==> src/rtl/mem_arbiter.sv <==
`default_nettype none
// ============================================================================
//  Module   : mem_arbiter
//  Function : Round-robin sharing of one single-port word memory between an
//             instruction-fetch port and a load/store data port. Read
//             responses are registered; byte-enabled stores become a
//             two-cycle read-modify-write.
//  Revision : 1.0 - initial release
// ============================================================================
module mem_arbiter #(
   parameter int WORDS = 64
) (
   input  logic        clk,
   input  logic        rst_n,
   // instruction-fetch port
   input  logic        i_req,
   input  logic [31:0] i_addr,
   output logic        i_gnt,
   output logic        i_rvalid,
   output logic [31:0] i_rdata,
   output logic        i_err,
   // load/store data port
   input  logic        d_req,
   input  logic        d_we,
   input  logic [3:0]  d_be,
   input  logic [31:0] d_addr,
   input  logic [31:0] d_wdata,
   output logic        d_gnt,
   output logic        d_rvalid,
   output logic [31:0] d_rdata,
   output logic        d_err,
   // memory side
   output logic [31:0] mem_address,
   output logic [31:0] mem_write_data,
   output logic        mem_write_enable,
   input  logic [31:0] mem_read_data
);

   typedef enum logic [0:0] {
      ST_IDLE  = 1'b0,
      ST_MERGE = 1'b1
   } state_t;

   localparam logic        c_PORT_INSTR = 1'b0;
   localparam logic        c_PORT_DATA  = 1'b1;
   localparam logic [29:0] c_WORDS      = 30'(WORDS);

   state_t      r_state;
   logic        r_rr_last;     // port that won the most recent grant
   logic [29:0] r_m_idx;       // read-modify-write word index
   logic [31:0] r_m_old;       // word as read in the grant cycle
   logic [31:0] r_m_wdata;
   logic [3:0]  r_m_be;

   logic        r_i_rvalid;
   logic [31:0] r_i_rdata;
   logic        r_i_err;
   logic        r_d_rvalid;
   logic [31:0] r_d_rdata;
   logic        r_d_err;

   logic        w_idle;
   logic        w_gnt_i;
   logic        w_gnt_d;
   logic        w_i_oor;
   logic        w_d_oor;
   logic        w_d_full;
   logic        w_d_part;
   logic [31:0] w_merged;
   logic [31:0] w_mem_addr;
   logic [31:0] w_mem_wdata;
   logic        w_mem_we;
   logic        w_unused;

   // Byte offsets are ignored; lanes are selected by d_be instead.
   assign w_unused = ^{i_addr[1:0], d_addr[1:0]};

   assign w_i_oor  = (i_addr[31:2] >= c_WORDS);
   assign w_d_oor  = (d_addr[31:2] >= c_WORDS);
   assign w_d_full = d_we && (d_be == 4'b1111);
   assign w_d_part = d_we && (d_be != 4'b1111) && (d_be != 4'b0000);

   // Grants only in IDLE and outside reset; a tie goes to the port that did
   // not win last time.
   assign w_idle  = rst_n && (r_state == ST_IDLE);
   assign w_gnt_i = w_idle && i_req && (!d_req || (r_rr_last == c_PORT_DATA));
   assign w_gnt_d = w_idle && d_req && (!i_req || (r_rr_last == c_PORT_INSTR));

   // Merge the latched store lanes over the previously read word.
   always_comb begin
      w_merged = r_m_old;
      for (int b = 0; b < 4; b++) begin
         if (r_m_be[b]) begin
            w_merged[8*b +: 8] = r_m_wdata[8*b +: 8];
         end
      end
   end

   // Memory-side address/data/write-enable for the current cycle.
   always_comb begin
      w_mem_addr  = 32'h0;
      w_mem_wdata = 32'h0;
      w_mem_we    = 1'b0;
      if (rst_n && (r_state == ST_MERGE)) begin
         w_mem_addr  = {r_m_idx, 2'b00};
         w_mem_wdata = w_merged;
         w_mem_we    = 1'b1;
      end else if (w_gnt_i) begin
         w_mem_addr = {i_addr[31:2], 2'b00};
      end else if (w_gnt_d) begin
         w_mem_addr = {d_addr[31:2], 2'b00};
         if (w_d_full && !w_d_oor) begin
            w_mem_wdata = d_wdata;
            w_mem_we    = 1'b1;
         end
      end
   end

   // Control FSM, arbitration history and registered responses.
   always_ff @(posedge clk or negedge rst_n) begin
      if (!rst_n) begin
         r_state    <= ST_IDLE;
         r_rr_last  <= c_PORT_INSTR;
         r_m_idx    <= 30'h0;
         r_m_old    <= 32'h0;
         r_m_wdata  <= 32'h0;
         r_m_be     <= 4'h0;
         r_i_rvalid <= 1'b0;
         r_i_rdata  <= 32'h0;
         r_i_err    <= 1'b0;
         r_d_rvalid <= 1'b0;
         r_d_rdata  <= 32'h0;
         r_d_err    <= 1'b0;
      end else begin
         r_i_rvalid <= 1'b0;
         r_i_err    <= 1'b0;
         r_d_rvalid <= 1'b0;
         r_d_err    <= 1'b0;
         case (r_state)
            ST_IDLE: begin
               if (w_gnt_i) begin
                  r_rr_last  <= c_PORT_INSTR;
                  r_i_rvalid <= 1'b1;
                  r_i_err    <= w_i_oor;
                  r_i_rdata  <= w_i_oor ? 32'h0 : mem_read_data;
               end
               if (w_gnt_d) begin
                  r_rr_last <= c_PORT_DATA;
                  if (w_d_part && !w_d_oor) begin
                     // Old word is captured now and rewritten next cycle.
                     r_m_idx   <= d_addr[31:2];
                     r_m_old   <= mem_read_data;
                     r_m_wdata <= d_wdata;
                     r_m_be    <= d_be;
                     r_state   <= ST_MERGE;
                  end else begin
                     r_d_rvalid <= 1'b1;
                     r_d_err    <= w_d_oor;
                     r_d_rdata  <= (d_we || w_d_oor) ? 32'h0 : mem_read_data;
                  end
               end
            end
            ST_MERGE: begin
               r_d_rvalid <= 1'b1;
               r_d_rdata  <= 32'h0;
               r_state    <= ST_IDLE;
            end
            default: begin
               r_state <= ST_IDLE;
            end
         endcase
      end
   end

   assign i_gnt            = w_gnt_i;
   assign d_gnt            = w_gnt_d;
   assign i_rvalid         = r_i_rvalid;
   assign i_rdata          = r_i_rdata;
   assign i_err            = r_i_err;
   assign d_rvalid         = r_d_rvalid;
   assign d_rdata          = r_d_rdata;
   assign d_err            = r_d_err;
   assign mem_address      = w_mem_addr;
   assign mem_write_data   = w_mem_wdata;
   assign mem_write_enable = w_mem_we;

endmodule
`default_nettype wire
==> config.mk <==
export PLATFORM = ihp-sg13g2
export DESIGN_NAME = mem_arbiter
export DESIGN_NICKNAME = d
export VERILOG_FILES = /design/src/rtl/mem_arbiter.sv
export SDC_FILE = /design/constraint.sdc
export NUM_CORES = 1
export LEC_CHECK = 0
export BUFFER_PORTS_ARGS = -buffer_cell sg13g2_buf_4
export CORE_ASPECT_RATIO = 0.8
export CORE_MARGIN = 30
export CORE_UTILIZATION = 47
export DETAILED_ROUTE_END_ITERATION = 10
export PLACE_DENSITY = 0.79
export RECOVER_POWER = 100
export SLEW_MARGIN = 20
export SYNTH_ARGS = -nofsm -noshare
export SYNTH_HDL_FRONTEND = slang
export SYNTH_SLANG_ARGS = --single-unit
==> constraint.sdc <==
create_clock -name clk -period 1.35 [get_ports clk]
set_input_delay 0.135 -clock clk [delete_from_list [all_inputs] [get_ports clk]]
set_output_delay 0.135 -clock clk [all_outputs]
set_load 0.005 [all_outputs]
==> ihp-sg13g2_excerpts/config.mk <==
# Excerpt of ihp-sg13g2/config.mk
# The design's config.mk overrides what is set with ?=.
export DONT_USE_CELLS += \
sg13g2_lgcp_1 \
sg13g2_sighold \
sg13g2_slgcp_1 \
sg13g2_dfrbp_2
export CORE_MARGIN ?= 17.5
export PLACE_DENSITY ?= 0.65
export MIN_ROUTING_LAYER    ?= Metal2
export MAX_ROUTING_LAYER    ?= Metal5
==> ihp-sg13g2_excerpts/tech.lef <==
# Excerpt of ihp-sg13g2/lef/sg13g2_tech.lef
LAYER Metal2
  TYPE ROUTING ;
  DIRECTION VERTICAL ;
  PITCH 0.48 ;
  WIDTH 0.20 ;
END Metal2
LAYER Metal3
  TYPE ROUTING ;
  DIRECTION HORIZONTAL ;
  PITCH 0.42 ;
  WIDTH 0.20 ;
END Metal3
LAYER Metal4
  TYPE ROUTING ;
  DIRECTION VERTICAL ;
  PITCH 0.48 ;
  WIDTH 0.20 ;
END Metal4
LAYER Metal5
  TYPE ROUTING ;
  DIRECTION HORIZONTAL ;
  PITCH 0.42 ;
  WIDTH 0.20 ;
END Metal5
# Excerpt of ihp-sg13g2/lef/sg13g2_stdcell.lef
SITE CoreSite
  CLASS CORE ;
  SIZE 0.48 BY 3.78 ;
END CoreSite
==> ihp-sg13g2_excerpts/setRC.tcl <==
# Excerpt of ihp-sg13g2/setRC.tcl
# Resistance in kohm and capacitance in pF, per um of wire. Final timing uses extracted values instead.
set_layer_rc -layer Metal2 -resistance 2.53519E-03 -capacitance 1.69121E-04
set_layer_rc -layer Metal3 -resistance 1.54329E-03 -capacitance 1.82832E-04
set_layer_rc -layer Metal4 -resistance 6.31424E-04 -capacitance 1.66454E-04
set_layer_rc -layer Metal5 -resistance 6.84051E-04 -capacitance 8.57431E-05
set_wire_rc -signal -resistance 2.07259E-03 -capacitance 1.73072E-04
set_wire_rc -clock -resistance 2.48603E-03 -capacitance 1.44812E-04
==> ihp-sg13g2_excerpts/cells.lib <==
/* Excerpt of the cell library that the flow read, with its values unchanged. Cells: for some kinds
   of gate, the type with the most total area after synthesis of the first run. Some cells of the
   worst setup path after synthesis of the first run are included. Some of that path's arcs have
   their delay table, with only the index points near the path's slews and loads. Of an arc's
   conditions, only those that set its delay on the path are kept. The other tables are samples, cut
   to their first index points. Everything else is left out. */
/* ihp-sg13g2/lib/sg13g2_stdcell_typ_1p20V_25C.lib */
library (sg13g2_stdcell_typ_1p20V_25C) {
  delay_model : table_lookup;
  capacitive_load_unit (1,pf);
  leakage_power_unit : "1pW";
  time_unit : "1ns";
  voltage_unit : "1V";
  nom_temperature : 25;
  nom_voltage : 1.2;
  operating_conditions (sg13g2_stdcell_typ_1p20V_25C) {
    process : 1;
    temperature : 25;
    voltage : 1.2;
  }
  power_lut_template (POWER_7x7ds1) {
    variable_1 : input_transition_time;
    variable_2 : total_output_net_capacitance;
  }
  lu_table_template (TIMING_DELAY_7x7ds1) {
    variable_1 : input_net_transition;
    variable_2 : total_output_net_capacitance;
  }
  power_lut_template (passive_POWER_7x1ds1) {
    variable_1 : input_transition_time;
  }
  cell (sg13g2_a21o_1) {
    area : 12.7008;
    pin (X) {
      direction : "output";
      function : "((A1*A2)+B1)";
      timing () {
        related_pin : "A2";
        timing_sense : positive_unate;
        timing_type : combinational;
        when : "!B1";
        cell_rise (TIMING_DELAY_7x7ds1) {
          index_1 ("0.0186, 0.0966, 0.174");
          index_2 ("0.001, 0.0234");
          values ( \
            "0.0846909, 0.155278", \
            "0.117911, 0.188922", \
            "0.142171, 0.214277" \
          );
        }
      }
    }
    pin (A1) {
      direction : "input";
      capacitance : 0.00271758;
    }
    pin (A2) {
      direction : "input";
      capacitance : 0.00280734;
    }
    pin (B1) {
      direction : "input";
      capacitance : 0.00263163;
    }
  }
  cell (sg13g2_buf_1) {
    area : 7.2576;
    pin (X) {
      direction : "output";
      function : "A";
      timing () {
        related_pin : "A";
        timing_sense : positive_unate;
        timing_type : combinational;
        cell_fall (TIMING_DELAY_7x7ds1) {
          index_1 ("0.0186, 0.0966");
          index_2 ("0.001, 0.0234, 0.039");
          values ( \
            "0.0526983, 0.107891, 0.142774", \
            "0.0854813, 0.142136, 0.177085" \
          );
        }
      }
    }
    pin (A) {
      direction : "input";
      capacitance : 0.00226339;
    }
  }
  cell (sg13g2_dfrbpq_1) {
    area : 48.9888;
    cell_leakage_power : 510.516;
    pin (Q) {
      direction : "output";
      function : "IQ";
      timing () {
        related_pin : "CLK";
        timing_sense : non_unate;
        timing_type : rising_edge;
        cell_fall (TIMING_DELAY_7x7ds1) {
          index_1 ("0.0186, 0.0966, 0.174");
          index_2 ("0.001, 0.0234");
          values ( \
            "0.154285, 0.209118", \
            "0.191894, 0.246853", \
            "0.217177, 0.272107" \
          );
        }
      }
    }
    pin (CLK) {
      direction : "input";
      capacitance : 0.00276968;
      internal_power () {
        rise_power (passive_POWER_7x1ds1) {
          index_1 ("0.0186, 0.0966, 0.174");
          values ( \
            "0.0110468, 0.0106605, 0.0106869" \
          );
        }
      }
    }
    pin (D) {
      direction : "input";
      capacitance : 0.00141962;
    }
    pin (RESET_B) {
      direction : "input";
      capacitance : 0.00508666;
    }
    ff (IQ,IQN) {
      clear : "RESET_B'";
      clocked_on : "CLK";
      next_state : "D";
    }
  }
  cell (sg13g2_mux2_1) {
    area : 18.144;
    cell_leakage_power : 246.339;
    pin (X) {
      direction : "output";
      function : "(!S*A0)+(S*A1)";
      internal_power () {
        related_pin : "S";
        rise_power (POWER_7x7ds1) {
          index_1 ("0.0186, 0.0966, 0.174");
          index_2 ("0.001, 0.0234, 0.039");
          values ( \
            "0.00907677, 0.00945737, 0.00948487", \
            "0.00898543, 0.00934673, 0.00940513", \
            "0.00895423, 0.00924473, 0.00930633" \
          );
        }
      }
    }
    pin (A0) {
      direction : "input";
      capacitance : 0.00278055;
    }
    pin (A1) {
      direction : "input";
      capacitance : 0.00288461;
    }
    pin (S) {
      direction : "input";
      capacitance : 0.00505031;
    }
  }
  cell (sg13g2_nand2_1) {
    area : 7.2576;
    cell_leakage_power : 81.2456;
    pin (Y) {
      direction : "output";
      function : "!(A*B)";
    }
    pin (A) {
      direction : "input";
      capacitance : 0.00288593;
    }
    pin (B) {
      direction : "input";
      capacitance : 0.00297812;
    }
  }
  cell (sg13g2_nand3b_1) {
    area : 12.7008;
    pin (Y) {
      direction : "output";
      function : "!(!A_N*B*C)";
      timing () {
        related_pin : "A_N";
        timing_sense : positive_unate;
        timing_type : combinational;
        cell_fall (TIMING_DELAY_7x7ds1) {
          index_1 ("0.0186, 0.0966");
          index_2 ("0.001, 0.0234");
          values ( \
            "0.0761481, 0.214057", \
            "0.107709, 0.245637" \
          );
        }
      }
    }
    pin (A_N) {
      direction : "input";
      capacitance : 0.00222256;
    }
    pin (B) {
      direction : "input";
      capacitance : 0.00297309;
    }
    pin (C) {
      direction : "input";
      capacitance : 0.00298984;
    }
  }
  cell (sg13g2_nor4_2) {
    area : 21.7728;
    pin (Y) {
      direction : "output";
      function : "!(A+B+C+D)";
      timing () {
        related_pin : "A";
        timing_sense : negative_unate;
        timing_type : combinational;
        cell_rise (TIMING_DELAY_7x7ds1) {
          index_1 ("0.0966, 0.174");
          index_2 ("0.001, 0.0468, 0.078");
          values ( \
            "0.13666, 0.41212, 0.597162", \
            "0.153314, 0.431654, 0.616906" \
          );
        }
      }
    }
    pin (A) {
      direction : "input";
      capacitance : 0.00575888;
    }
    pin (B) {
      direction : "input";
      capacitance : 0.00571716;
    }
    pin (C) {
      direction : "input";
      capacitance : 0.00567206;
    }
    pin (D) {
      direction : "input";
      capacitance : 0.00553397;
    }
  }
  cell (sg13g2_or2_1) {
    area : 9.072;
    pin (X) {
      direction : "output";
      function : "(A+B)";
      timing () {
        related_pin : "B";
        timing_sense : positive_unate;
        timing_type : combinational;
        cell_fall (TIMING_DELAY_7x7ds1) {
          index_1 ("0.0186, 0.0966, 0.174");
          index_2 ("0.001, 0.0234");
          values ( \
            "0.0860163, 0.150795", \
            "0.117977, 0.183621", \
            "0.140645, 0.207804" \
          );
        }
      }
    }
    pin (A) {
      direction : "input";
      capacitance : 0.00246875;
    }
    pin (B) {
      direction : "input";
      capacitance : 0.00229712;
    }
  }
}
== The excerpt's cells in the synthesized netlist of the first run ==
Instances and area
  dfrbpq_1: number 168, total area 8230.1 um^2
  mux2_1: number 74, total area 1342.7 um^2
  nand2_1: number 130, total area 943.5 um^2
  a21o_1: number 33, total area 419.1 um^2
  buf_1: number 49, total area 355.6 um^2
  nor4_2: number 6, total area 130.6 um^2
  or2_1: number 4, total area 36.3 um^2
  nand3b_1: number 1, total area 12.7 um^2
  other types (18): number 355, total area 3336.2 um^2
  total: number 820, total area 14806.8 um^2

== Worst setup path after synthesis of the first run, arc by arc ==
OpenSTA, ideal clock, no wires.
Launch
  path kind: reg2out
  clock arrival at the launching flip-flop: 0.0000 ns
Arcs
  dfrbpq_1: pins CLK to Q, edge in and out rise to fall, input transition 0.0000 ns, load 0.0044 pF, cell delay 0.1537 ns
  nand3b_1: pins A_N to Y, edge in and out fall to fall, input transition 0.0243 ns, load 0.0076 pF, cell delay 0.1191 ns
  or2_1: pins B to X, edge in and out fall to fall, input transition 0.0893 ns, load 0.0022 pF, cell delay 0.1186 ns
  buf_1: pins A to X, edge in and out fall to fall, input transition 0.0271 ns, load 0.0297 pF, cell delay 0.1258 ns
  nor4_2: pins A to Y, edge in and out fall to rise, input transition 0.0988 ns, load 0.0347 pF, cell delay 0.3398 ns
  buf_8: pins A to X, edge in and out rise to rise, input transition 0.3496 ns, load 0.0285 pF, cell delay 0.1690 ns
  a21o_1: pins A2 to X, edge in and out rise to rise, input transition 0.0424 ns, load 0.0050 pF, cell delay 0.1075 ns
End of the path
  data arrival time: 1.1334 ns
  required time: 1.2150 ns
  slack: 0.0816 ns

==> flow_summary.yaml, run 1 <==
global_route:
  initial_antenna_violation_count: 0
  grt_max_degree: 17
  grt_first_pass_wirelength_mm: 65.5
  gr-total-overflow: 0
  number_of_global_route_vias_before_repair: 8303
  gr-usage-all-layers: 0.104
die:
  floorplan.core_area_um2: 30600
  start_util: 0.483
  fp.dieArea_um2: 56500
  fp.dieH_um: 219
  tapcells: 0
  floorplan_die_width_um: 258
  num_rows: 41
  boundaryPins: 272
drt:
  routed.top_layer: "Metal4"
  drt-wirelength-per-cell_um: 34.3
  vias_per_cell: 6.00
  detail_route.wirelength.metal2_mm: 23.4
  detailroute.wirelength.metal4_mm: 1.58
  dr.pass1.iters: 4
  detail_route.wirelength_mm: 45.8
  dr_total_vias: 8004
  drt_iter0_drc: 523
  drc: 0
  postRouteAntennaNets: 0
  metal3WireLength_mm: 20.8
run:
  max_cap_viol_count: 0
sta:
  fmaxAchievable_mhz: 619
  slew_viol_final: 0
  max_fanout_violation_count: 1
  timing_worst_slew_pin_value_ns: 0.249
  setup_viol: 168
  hold_slack_ns: 0.0636
  final_worst_slack_ns: -0.265
  clock_skew_ns: 0.00574
  final_layout_setup_total_negative_slack_ns: -20.91
  share_of_the_clock_period_used_by_the_worst_path_after_layout: 1.20
  final-hold-violation-count: 0
  slew-limit-headroom: 0.901
  grt_setup_unrepaired: "true"
  min_period_ns: 1.61
clock_tree:
  htree_levels: 5
  clock_tree.buffer_depth: 3
  clock_latency_ns: 0.37
  cts_buffers: 49
  clk_transition_reported_paths_ns: 0.03
  clock-sinks: 168
  cts.root.buffer_cell: "sg13g2_buf_8"
  cts_tree: "done"
layout:
  design.final.nets: 1464
  fillCellCount: 1185
  num_antenna_cells: 0
  share_of_cells_above_drive_strength_1: 0.233
  layout.core_utilization: 0.747
  area_growth_syn_to_layout_pct: 54.6
worst_setup_path:
  crit_path_max_fo: 8
  critical_path_arrival_ns: 1.48
  r2r.worst_path.cells: 8
  timing.rr.end: "r_m_wdata[27]"
  criticalPathCategory: "reg2out"
  critPathCaptureType: "output port"
  worstSetupStartpointType: "register"
  crit_start: "r_state"
  critical_path.reg2reg.startpoint: "r_state"
  cp.required_ns: 1.22
  reg_to_reg_slack_setup_ns: -0.18
  cp_capture_point: "mem_write_data[8]"
placement:
  hpwlAfterDp_mm: 34.8
  io_buffers: 265
  routability_congestion_estimate_from_global_placement: 0.592
logic_synthesis:
  synth_mux_area_frac: 0.0907
  synth.yosys.warnings: 1
  dominant_combinational_cell_family_by_area_after_synthesis: "compound AO/OA/AOI/OAI gates"
  syn_avg_cell_area_um2: 18.1
  synth_cell_type_count: 26
  post_synth_and_or_nand_nor_area_fraction: 0.147
  netlist_instances: 820
  seq_cells_post_synth: 168
  synth.yosys.seq_area_share: 0.556
  synthXorXnorAreaFrac: 0
  synth_compound_gate_area_share: 0.152
  total_standard_cell_area_after_synthesis_um2: 14800
pwr:
  max-vdd-ir-drop_mv: 11.3
  power_leakage_nw: 731
  power.density_cell_area_nw_per_um2: 562
run_status:
  violations: "fanout limit, setup timing"
  run_status: "complete, but fails checks"
hold_path:
  class_of_the_tightest_hold_or_removal_check: "in2reg"
-- worst min path at each step --
stage,slack (ns),from,cells past startpoint,end
6_report,0.06,d_we,4,r_state
5_1_grt,0.07,d_we,4,r_state
3_3_place_gp,0.27,r_m_idx[8],1,r_m_idx[8]
4_1_cts,0.06,d_we,4,r_state
2_1_floorplan,0.23,rst_n,0,d_err
3_5_place_dp,0.27,r_m_idx[22],1,r_m_idx[22]
-- area by class of cell --
class	count	area, um^2	area share
sequential	168	8230	0.359
timing repair buffer	522	7150	0.312
multi-input combinational	550	5770	0.252
clock buffer	49	1500	0.0657
inverter	34	189	0.00824
clock inverter	8	43.5	0.00190
tie	2	14.5	0.000634
-- synth_stat cells --
cell	n	area share
sg13g2_nand2b_1	33	0.020
sg13g2_a21o_1	33	0.028
sg13g2_inv_1	34	0.012
sg13g2_a22oi_1	62	0.045
sg13g2_or4_1	1	0.00098
sg13g2_buf_8	4	0.0064
sg13g2_nand4_1	2	0.0015
sg13g2_o21ai_1	95	0.058
sg13g2_and4_1	1	0.00098
sg13g2_and3_1	1	0.00086
sg13g2_buf_2	7	0.0043
sg13g2_mux2_1	74	0.091
sg13g2_nor2b_1	57	0.035
sg13g2_nor4_2	6	0.0088
sg13g2_buf_4	7	0.0069
sg13g2_nor4_1	9	0.0066
sg13g2_tielo	1	0.00049
sg13g2_nand3_1	3	0.0018
sg13g2_a21oi_1	32	0.020
sg13g2_nand2_1	130	0.064
sg13g2_nor3_1	2	0.0012
sg13g2_or2_1	4	0.0025
sg13g2_and2_1	4	0.0025
sg13g2_dfrbpq_1	168	0.56
sg13g2_buf_1	49	0.024
sg13g2_nand3b_1	1	0.00086
-- cell families (layout without fill, tap and decap cells) --
group / Yosys count / in the layout
compound gates: 222 / 222
other cells: 1 / 2
simple gates: 254 / 254
flops: 168 / 168
mux: 74 / 74
buf+inv: 101 / 613
-- layout by cell type, fill, tap and decap left out --
cell                    n
sg13g2_inv_1           40
sg13g2_dfrbpq_1       168
sg13g2_nor2b_1         57
sg13g2_or2_1            4
sg13g2_buf_1          161
sg13g2_dlygate4sd3_1   74
sg13g2_and2_2           1
sg13g2_and3_1           1
sg13g2_buf_4          191
sg13g2_or4_1            1
sg13g2_and2_1           3
sg13g2_nand4_1          2
sg13g2_a21o_1          33
sg13g2_buf_16          27
sg13g2_a22oi_1         62
sg13g2_nor4_1           9
sg13g2_buf_2           13
sg13g2_nand3_1          3
sg13g2_o21ai_1         95
sg13g2_inv_2            2
sg13g2_nor3_1           2
sg13g2_buf_8           70
sg13g2_and4_1           1
sg13g2_nor4_2           6
sg13g2_mux2_1          74
sg13g2_tielo            2
sg13g2_nand3b_1         1
sg13g2_nand2b_1        33
sg13g2_dlygate4sd2_1   35
sg13g2_nand2_1        130
sg13g2_a21oi_1         32
-- sequential cells by signal, indices dropped and copies added, names as in the netlist --
register	cells
d_err	1
r_m_old	32
r_m_wdata	32
r_rr_last	1
i_rvalid	1
d_rdata	32
i_err	1
r_m_idx	30
r_state	1
i_rdata	32
r_m_be	4
d_rvalid	1
-- routing by layer --
layer / GRT usage / vias to the layer above
Metal5: 0 / -
Metal4: 0.00212 / 0
Metal3: 0.170 / 241
Metal2: 0.250 / 3774
Metal1: - / 3989
-- critical path, cell delays in order (launching register included) --
cell             delay [ns]
sg13g2_dfrbpq_1        0.17
sg13g2_nand3b_1        0.12
sg13g2_or2_1           0.19
sg13g2_nor4_2          0.16
sg13g2_buf_2           0.16
sg13g2_buf_8           0.10
sg13g2_a21o_1          0.13
sg13g2_buf_8           0.08
-- per-stage QoR --
step                power (mW)  worst slack, ns  cell area (um^2)  instances
floorplan                 6.97           0.0816             14800        821
global placement          7.52           -0.152             19800       1186
detailed placement        7.53           -0.157             19800       1186
CTS                       12.9           -0.227             23000       1329
global route              13.1           -0.337             22900       1333
finish                    12.9           -0.265             22900       1333
-- power by group --
| part | total (mW) | switching [mW] | internal [mW] |
|---|---|---|---|
| Clock | 5.20 | 1.67 | 3.53 |
| Sequential | 6.76 | 0.00326 | 6.75 |
| Combinational | 0.917 | 0.392 | 0.525 |
-- what timing repair did --
item | 4_1_cts | 5_1_grt
cloned | 0 | 0
resized for setup | 33 | 24
hold buffers | 74 | 0
setup buffers | 12 | 7
endpoints found under the hold margin | 126 | 0
pin swaps | 47 | 16
setup endpoints to repair | 66 | 174
(Power assumes the default switching activity.)
==> inputs of run 2 (changes only) <==
Settings changed: ABC_AREA from default to 1, CORE_UTILIZATION 47 to 48.
==> run 2 against run 1 <==
Against the previous run: combinational power increased by 3.6%; critical endpoint is now mem_write_data[26]; hold slack improved by 0.020 ns; clock skew increased by 0.0020 ns; utilization decreased by 1.6 points; clock power decreased by 0.8%; maximum frequency increased by 2.5%; the run still ends with fanout limit, setup timing unresolved; critical path depth increased by 2; count of clock-buffer cells in the layout unchanged; largest power group unchanged; register-to-register slack improved by 0.26 ns; die area increased by 3.3%; sequential share of layout area decreased by 0.84 points; global-route usage about the same.
==> flow_summary.yaml, run 2 <==
sta:
  timing_worst_slew_pin_value_ns: 0.255
  share_of_the_clock_period_used_by_the_worst_path_after_layout: 1.17
  min_period_ns: 1.58
  final-hold-violation-count: 0
  final_layout_setup_total_negative_slack_ns: -10.16
  slew-limit-headroom: 0.898
  slew_viol_final: 0
  final_worst_slack_ns: -0.225
  max_fanout_violation_count: 1
  setup_viol: 64
  clock_skew_ns: 0.00771
  grt_setup_unrepaired: "true"
  fmaxAchievable_mhz: 635
drt:
  vias_per_cell: 5.83
  metal3WireLength_mm: 18.5
  drc: 0
  drt_iter0_drc: 646
  dr.pass1.iters: 5
  routed.top_layer: "Metal4"
  dr_total_vias: 8854
  postRouteAntennaNets: 0
  detailroute.wirelength.metal4_mm: 3.23
  detail_route.wirelength.metal2_mm: 24.9
  detail_route.wirelength_mm: 46.6
  drt-wirelength-per-cell_um: 30.7
logic_synthesis:
  synth_mux_area_frac: 0
  yosysTopAreaCell: "sg13g2_dfrbpq_1"
  synthXorXnorAreaFrac: 0
  synth_cell_type_count: 25
  syn_avg_cell_area_um2: 15.3
  synthTopCellsByArea: "sg13g2_dfrbpq_1 (52%), sg13g2_nand2_1 (11%), sg13g2_o21ai_1 (9.8%)"
  total_standard_cell_area_after_synthesis_um2: 15800
  dominant_combinational_cell_family_by_area_after_synthesis: "simple AND/OR/NAND/NOR gates"
  yosysMostFrequentCell: "sg13g2_nand2_1"
  post-synth-top-area-fraction: 0.521
  synth.yosys.warnings: 1
  yosys-top-cells-count: "sg13g2_nand2_1 (239), sg13g2_o21ai_1 (170), sg13g2_dfrbpq_1 (168), sg13g2_inv_1 (117), sg13g2_nand2_2 (69)"
  ys_dominant_reg_cell: "sg13g2_dfrbpq_1"
  synth_compound_gate_area_share: 0.117
  netlist_instances: 1030
  synth.yosys.seq_area_share: 0.521
  seq_cells_post_synth: 168
  post_synth_and_or_nand_nor_area_fraction: 0.248
layout:
  finalNonFillerCells: 1518
  num_antenna_cells: 0
  final_common_cell: "sg13g2_buf_4"
  design.final.nets: 1649
  share_of_cells_above_drive_strength_1: 0.329
  most-common-layout-cells: "sg13g2_buf_4 (272), sg13g2_nand2_1 (207), sg13g2_o21ai_1 (170), sg13g2_dfrbpq_1 (166), sg13g2_inv_1 (124)"
  area_growth_syn_to_layout_pct: 48.6
pwr:
  power_leakage_nw: 790
  max-vdd-ir-drop_mv: 12.0
  power.density_cell_area_nw_per_um2: 535
  post-layout-total-power_mw: 12.6
global_route:
  grt_first_pass_wirelength_mm: 68.1
  number_of_global_route_vias_before_repair: 8876
  gr-usage-all-layers: 0.104
  gr-total-overflow: 0
  initial_antenna_violation_count: 0
  grt_max_degree: 17
run:
  max_cap_viol_count: 0
worst_setup_path:
  critPathSlowestCell: "sg13g2_dfrbpq_2"
  critical-path-max-stage-delay_ns: 0.19
  criticalPathCategory: "reg2out"
  crit_path_max_fo: 6
  worstSetupStartpointType: "register"
  critical-path-top-delay-family: "simple AND/OR/NAND/NOR gates"
  critical_path_buf_inv_count: 4
  critical_path_arrival_ns: 1.44
  cp_cell_sequence: "nor2b_2 > nand2_2 > inv_4 > nand3_1 > nand2b_2 > buf_8 > buf_16 > o21ai_1 > buf_4"
  critPathCaptureType: "output port"
  cp.required_ns: 1.22
placement:
  numPlacedInstances: 1373
  io_buffers: 265
  hpwlAfterDp_mm: 35.2
  routability_congestion_estimate_from_global_placement: 0.581
clock_tree:
  clock_tree.buffer_depth: 3
  htree_levels: 5
  clk_transition_reported_paths_ns: 0.03
  cts_tree: "done"
  clock-sinks: 168
  clock_latency_ns: 0.37
  cts.root.buffer_cell: "sg13g2_buf_8"
  cts_buffers: 49
hold_path:
  class_of_the_tightest_hold_or_removal_check: "in2reg"
die:
  fp.dieH_um: 222
  floorplan_die_width_um: 263
  tapcells: 0
  start_util: 0.492
  num_rows: 42
  fp.dieArea_um2: 58400
  boundaryPins: 272
  floorplan.core_area_um2: 32100
run_status:
  violations: "fanout limit, setup timing"
  run_status: "complete, but fails checks"
[run 2: cell types whose count changed after synthesis, sizes merged, moves of 30 or more]
cell	change
o21ai	+75
a21o	-32
nand3	+63
nand2b	-30
nand2	+178
mux2	-74
a22oi	-62
inv	+89
[run 2: cell type report]
type	count	area [um^2]
clock buffer	49	1500
tie	2	14.5
timing repair buffer	500	7070
inverter	123	689
multi-input combinational	668	5900
clock inverter	8	43.5
sequential	168	8230
fill	1340	8620
[run 2: logic make-up after synthesis]
| group | after synthesis |
|---|---|
| flops | 168 |
| buf+inv | 193 |
| compound gates | 204 |
| simple gates | 464 |
| other cells | 1 |
[run 2: power by group]
part,total [mW],switching (mW),internal (mW)
clock,5.16,1.63,3.53
combinational,0.950,0.407,0.543
sequential,6.44,0.00409,6.43
[run 2: metal layers]
layer | up-vias | track usage
Metal5 | - | 0
Metal4 | 0 | 0.0111
Metal3 | 369 | 0.149
Metal2 | 4119 | 0.270
Metal1 | 4366 | -
[run 2: path summary, 6_finish.rpt]
kind	from	endpoint	slack [ns]	depth (start not counted)
hold reg to reg	r_m_idx[10]	r_m_idx[10]	0.27	1
max in group asynchronous	rst_n	r_m_idx[22]	0.23	6
setup reg to reg	r_state	r_m_old[29]	0.08	9
hold / removal	d_we	d_rdata[1]	0.08	5
setup / recovery	r_state	mem_write_data[26]	-0.23	9
min in group asynchronous	rst_n	i_rdata[19]	0.12	2
[run 2: timing repair]
action                                  in CTS  in global routing
hold buffers                                74                  0
gates resized for setup                     87                  6
setup buffers                               13                  7
endpoints found under the setup margin      65                 95
pin swaps                                    8                  9
endpoints found under the hold margin      120                  0
[run 2: through the flow]
step | hold WS (ns) | setup WS [ns] | instance area, um^2 | util
detailed placement | 0.266 | -0.00901 | 20000 | 0.623
global placement | 0.266 | 0.0446 | 20000 | 0.623
floorplan | 0.228 | 0.298 | 15800 | -
CTS | 0.0541 | -0.226 | 23400 | 0.729
finish | 0.0831 | -0.225 | 23500 | 0.731
global route | 0.0705 | -0.320 | 23500 | 0.731
[run 2: tightest hold or removal path: stages]
cell and delay, ns:
sg13g2_buf_4 0.07, sg13g2_nor3_2 0.05, sg13g2_buf_8 0.09, sg13g2_nand2_1 0.03
sg13g2_nand2_1 0.04
==> inputs of run 3 (changes only) <==
Settings changed: CORE_UTILIZATION 48 to 53, PLACE_DENSITY 0.79 to 0.83.
Clock period 1.35 ns to 1.8 ns, I/O delays scaled along.
==> run 3 against run 2 <==
Against the previous run: the run ends with fanout limit unresolved; wire length decreased by 5.2%; design area fell by 6.1%; sequential share of layout area is 2.3 points higher; utilization rose by 2.6 points; final cell count decreased by 1.8%; via count is 3.7% lower; die area is 7.1% lower; total power down 26%; worst setup slack better by 0.33 ns; critical endpoint is now mem_write_data[3].
==> flow_summary.yaml, run 3 (synthesized netlist as in run 2, its figures left out) <==
run_status:
  run_status: "complete, but fails checks"
  violations: "fanout limit"
drt:
  detail_route.wirelength_mm: 44.2
  drc: 0
  dr.pass1.iters: 5
  dr_total_vias: 8528
  vias_per_cell: 5.72
  postRouteAntennaNets: 0
  drt-wirelength-per-cell_um: 29.7
  drt_iter0_drc: 549
global_route:
  initial_antenna_violation_count: 0
  gr-usage-all-layers: 0.105
  gr-total-overflow: 0
  grt_max_degree: 17
  grt_first_pass_wirelength_mm: 64.7
  number_of_global_route_vias_before_repair: 8590
clock_tree:
  clock-sinks: 168
  clock_latency_ns: 0.37
  cts_tree: "done"
  clk_transition_reported_paths_ns: 0.02
  htree_levels: 5
  cts.root.buffer_cell: "sg13g2_buf_8"
  clock_tree.buffer_depth: 3
  cts_buffers: 49
layout:
  design.final.nets: 1621
  num_antenna_cells: 0
  most-common-layout-cells: "sg13g2_nand2_1 (279), sg13g2_buf_4 (172), sg13g2_o21ai_1 (170), sg13g2_dfrbpq_1 (167), sg13g2_buf_1 (146)"
  area_growth_syn_to_layout_pct: 39.6
  multi_input_comb_area_um2: 5630
  share_of_cells_above_drive_strength_1: 0.183
  fillCellCount: 1180
  ff_latch_area_um2: 8230
  stdcell_area_um2: 22000
  final_common_cell: "sg13g2_nand2_1"
hold_path:
  hold_path_startpoint: "d_be[3]"
  worstHoldEndpoint: "r_m_be[3]"
  hold_path_depth: 3
  class_of_the_tightest_hold_or_removal_check: "in2reg"
placement:
  hpwlAfterDp_mm: 34.1
  io_buffers: 265
  routability_congestion_estimate_from_global_placement: 0.581
  placedInstanceArea_um2: 19600
  pre_cts_slack_ns: 0.173
die:
  start_util: 0.542
  fp.dieArea_um2: 54200
  boundaryPins: 272
  floorplan.core_area_um2: 29100
  floorplan_die_width_um: 253
  fp.dieH_um: 214
  tapcells: 0
  num_rows: 40
worst_setup_path:
  critical_path_arrival_ns: 1.52
  criticalPathCategory: "in2out"
  reg_to_reg_slack_setup_ns: 0.32
  timing.rr.end: "r_m_wdata[11]"
  crit_path_max_fo: 7
  worstSetupStartpointType: "input port"
  critPathCaptureType: "output port"
  critical_path.reg2reg.startpoint: "r_rr_last"
  r2r.worst_path.cells: 9
  cp.required_ns: 1.62
pwr:
  comb_power_share: 0.064
  max-vdd-ir-drop_mv: 10.2
  pwr-share-seq: 0.520
  power.switching_fraction: 0.160
  power_leakage_nw: 647
  cellInternalPower_mw: 7.80
  netSwitchingPower_mw: 1.49
  share_clk_of_total_power: 0.416
  power.density_cell_area_nw_per_um2: 421
sta:
  setup_viol: 0
  min_period_ns: 1.70
  final_layout_setup_total_negative_slack_ns: 0
  clock_skew_ns: 0.00864
  grt_setup_unrepaired: "false"
  hold_slack_ns: 0.0209
  slew_viol_final: 0
  timing_worst_slew_pin_value_ns: 0.465
  share_of_the_clock_period_used_by_the_worst_path_after_layout: 0.944
  max_fanout_violation_count: 1
  final_worst_slack_ns: 0.102
  slew-limit-headroom: 0.814
  final-hold-violation-count: 0
  fmaxAchievable_mhz: 589
run:
  max_cap_viol_count: 0
[run 3: changes by cell type in the layout (fill, tap and decap cells not counted), sizes merged]
cell         change
buf            -101
dlygate4sd1     +25
dlygate4sd2     +49
dlygate4sd3      -1
[run 3: final cells by class]
| type | count | area share |
|---|---|---|
| clock inverter | 8 | 0.00198 |
| tie | 2 | 0.000659 |
| inverter | 123 | 0.0310 |
| sequential | 168 | 0.374 |
| clock buffer | 49 | 0.0683 |
| multi-input combinational | 668 | 0.255 |
| timing repair buffer | 472 | 0.269 |
[run 3: repair_timing]
item,CTS,global route
pin swaps,1,3
setup endpoints to repair,39,25
resized for setup,4,6
setup buffers,1,0
endpoints found under the hold margin,98,0
hold buffers,73,0
gates cloned,0,0
[run 3: how the worst max path moves through the flow]
stage / start / end
floorplan: d_addr[15] / r_m_old[0]
finish: d_be[2] / mem_write_data[3]
CTS: r_state / mem_write_data[24]
global placement: d_addr[25] / mem_write_data[14]
detailed placement: rst_n / mem_write_data[12]
global route: r_rr_last / mem_write_data[9]
[run 3: worst max-delay path, cell delays in order]
cell and delay [ns]:
sg13g2_dlygate4sd3_1 0.37, sg13g2_buf_1 0.11, sg13g2_nand2_1 0.06, sg13g2_nor2_1 0.09, sg13g2_nand3_1 0.09, sg13g2_nand2b_2 0.13, sg13g2_buf_2 0.12, sg13g2_buf_4 0.11
sg13g2_o21ai_1 0.12, sg13g2_buf_4 0.13
[run 3: stage by stage]
| stage | power [mW] | utilization | cells |
|---|---|---|---|
| 6_report | 9.28 | 0.757 | 1490 |
| 5_1_grt | 9.50 | 0.757 | 1490 |
| 4_1_cts | 9.31 | 0.769 | 1490 |
| 3_5_place_dp | 5.37 | 0.674 | 1359 |
| 3_3_place_gp | 5.36 | 0.674 | 1359 |
| 2_1_floorplan | 4.99 | - | 1031 |
[run 3: power by group through the flow]
stage | Clock [mW] | Combinational (mW) | Sequential, mW
detailed placement | 0 | 0.500 | 4.87
global route | 4.04 | 0.635 | 4.83
global placement | 0 | 0.489 | 4.87
finish | 3.86 | 0.592 | 4.83
floorplan | 0 | 0.121 | 4.87
CTS | 3.87 | 0.610 | 4.83
[run 3: routing by layer]
metal	routed length [um]	global-route usage
Metal5	0	0
Metal4	1670	0.00137
Metal3	18500	0.156
Metal2	24100	0.278
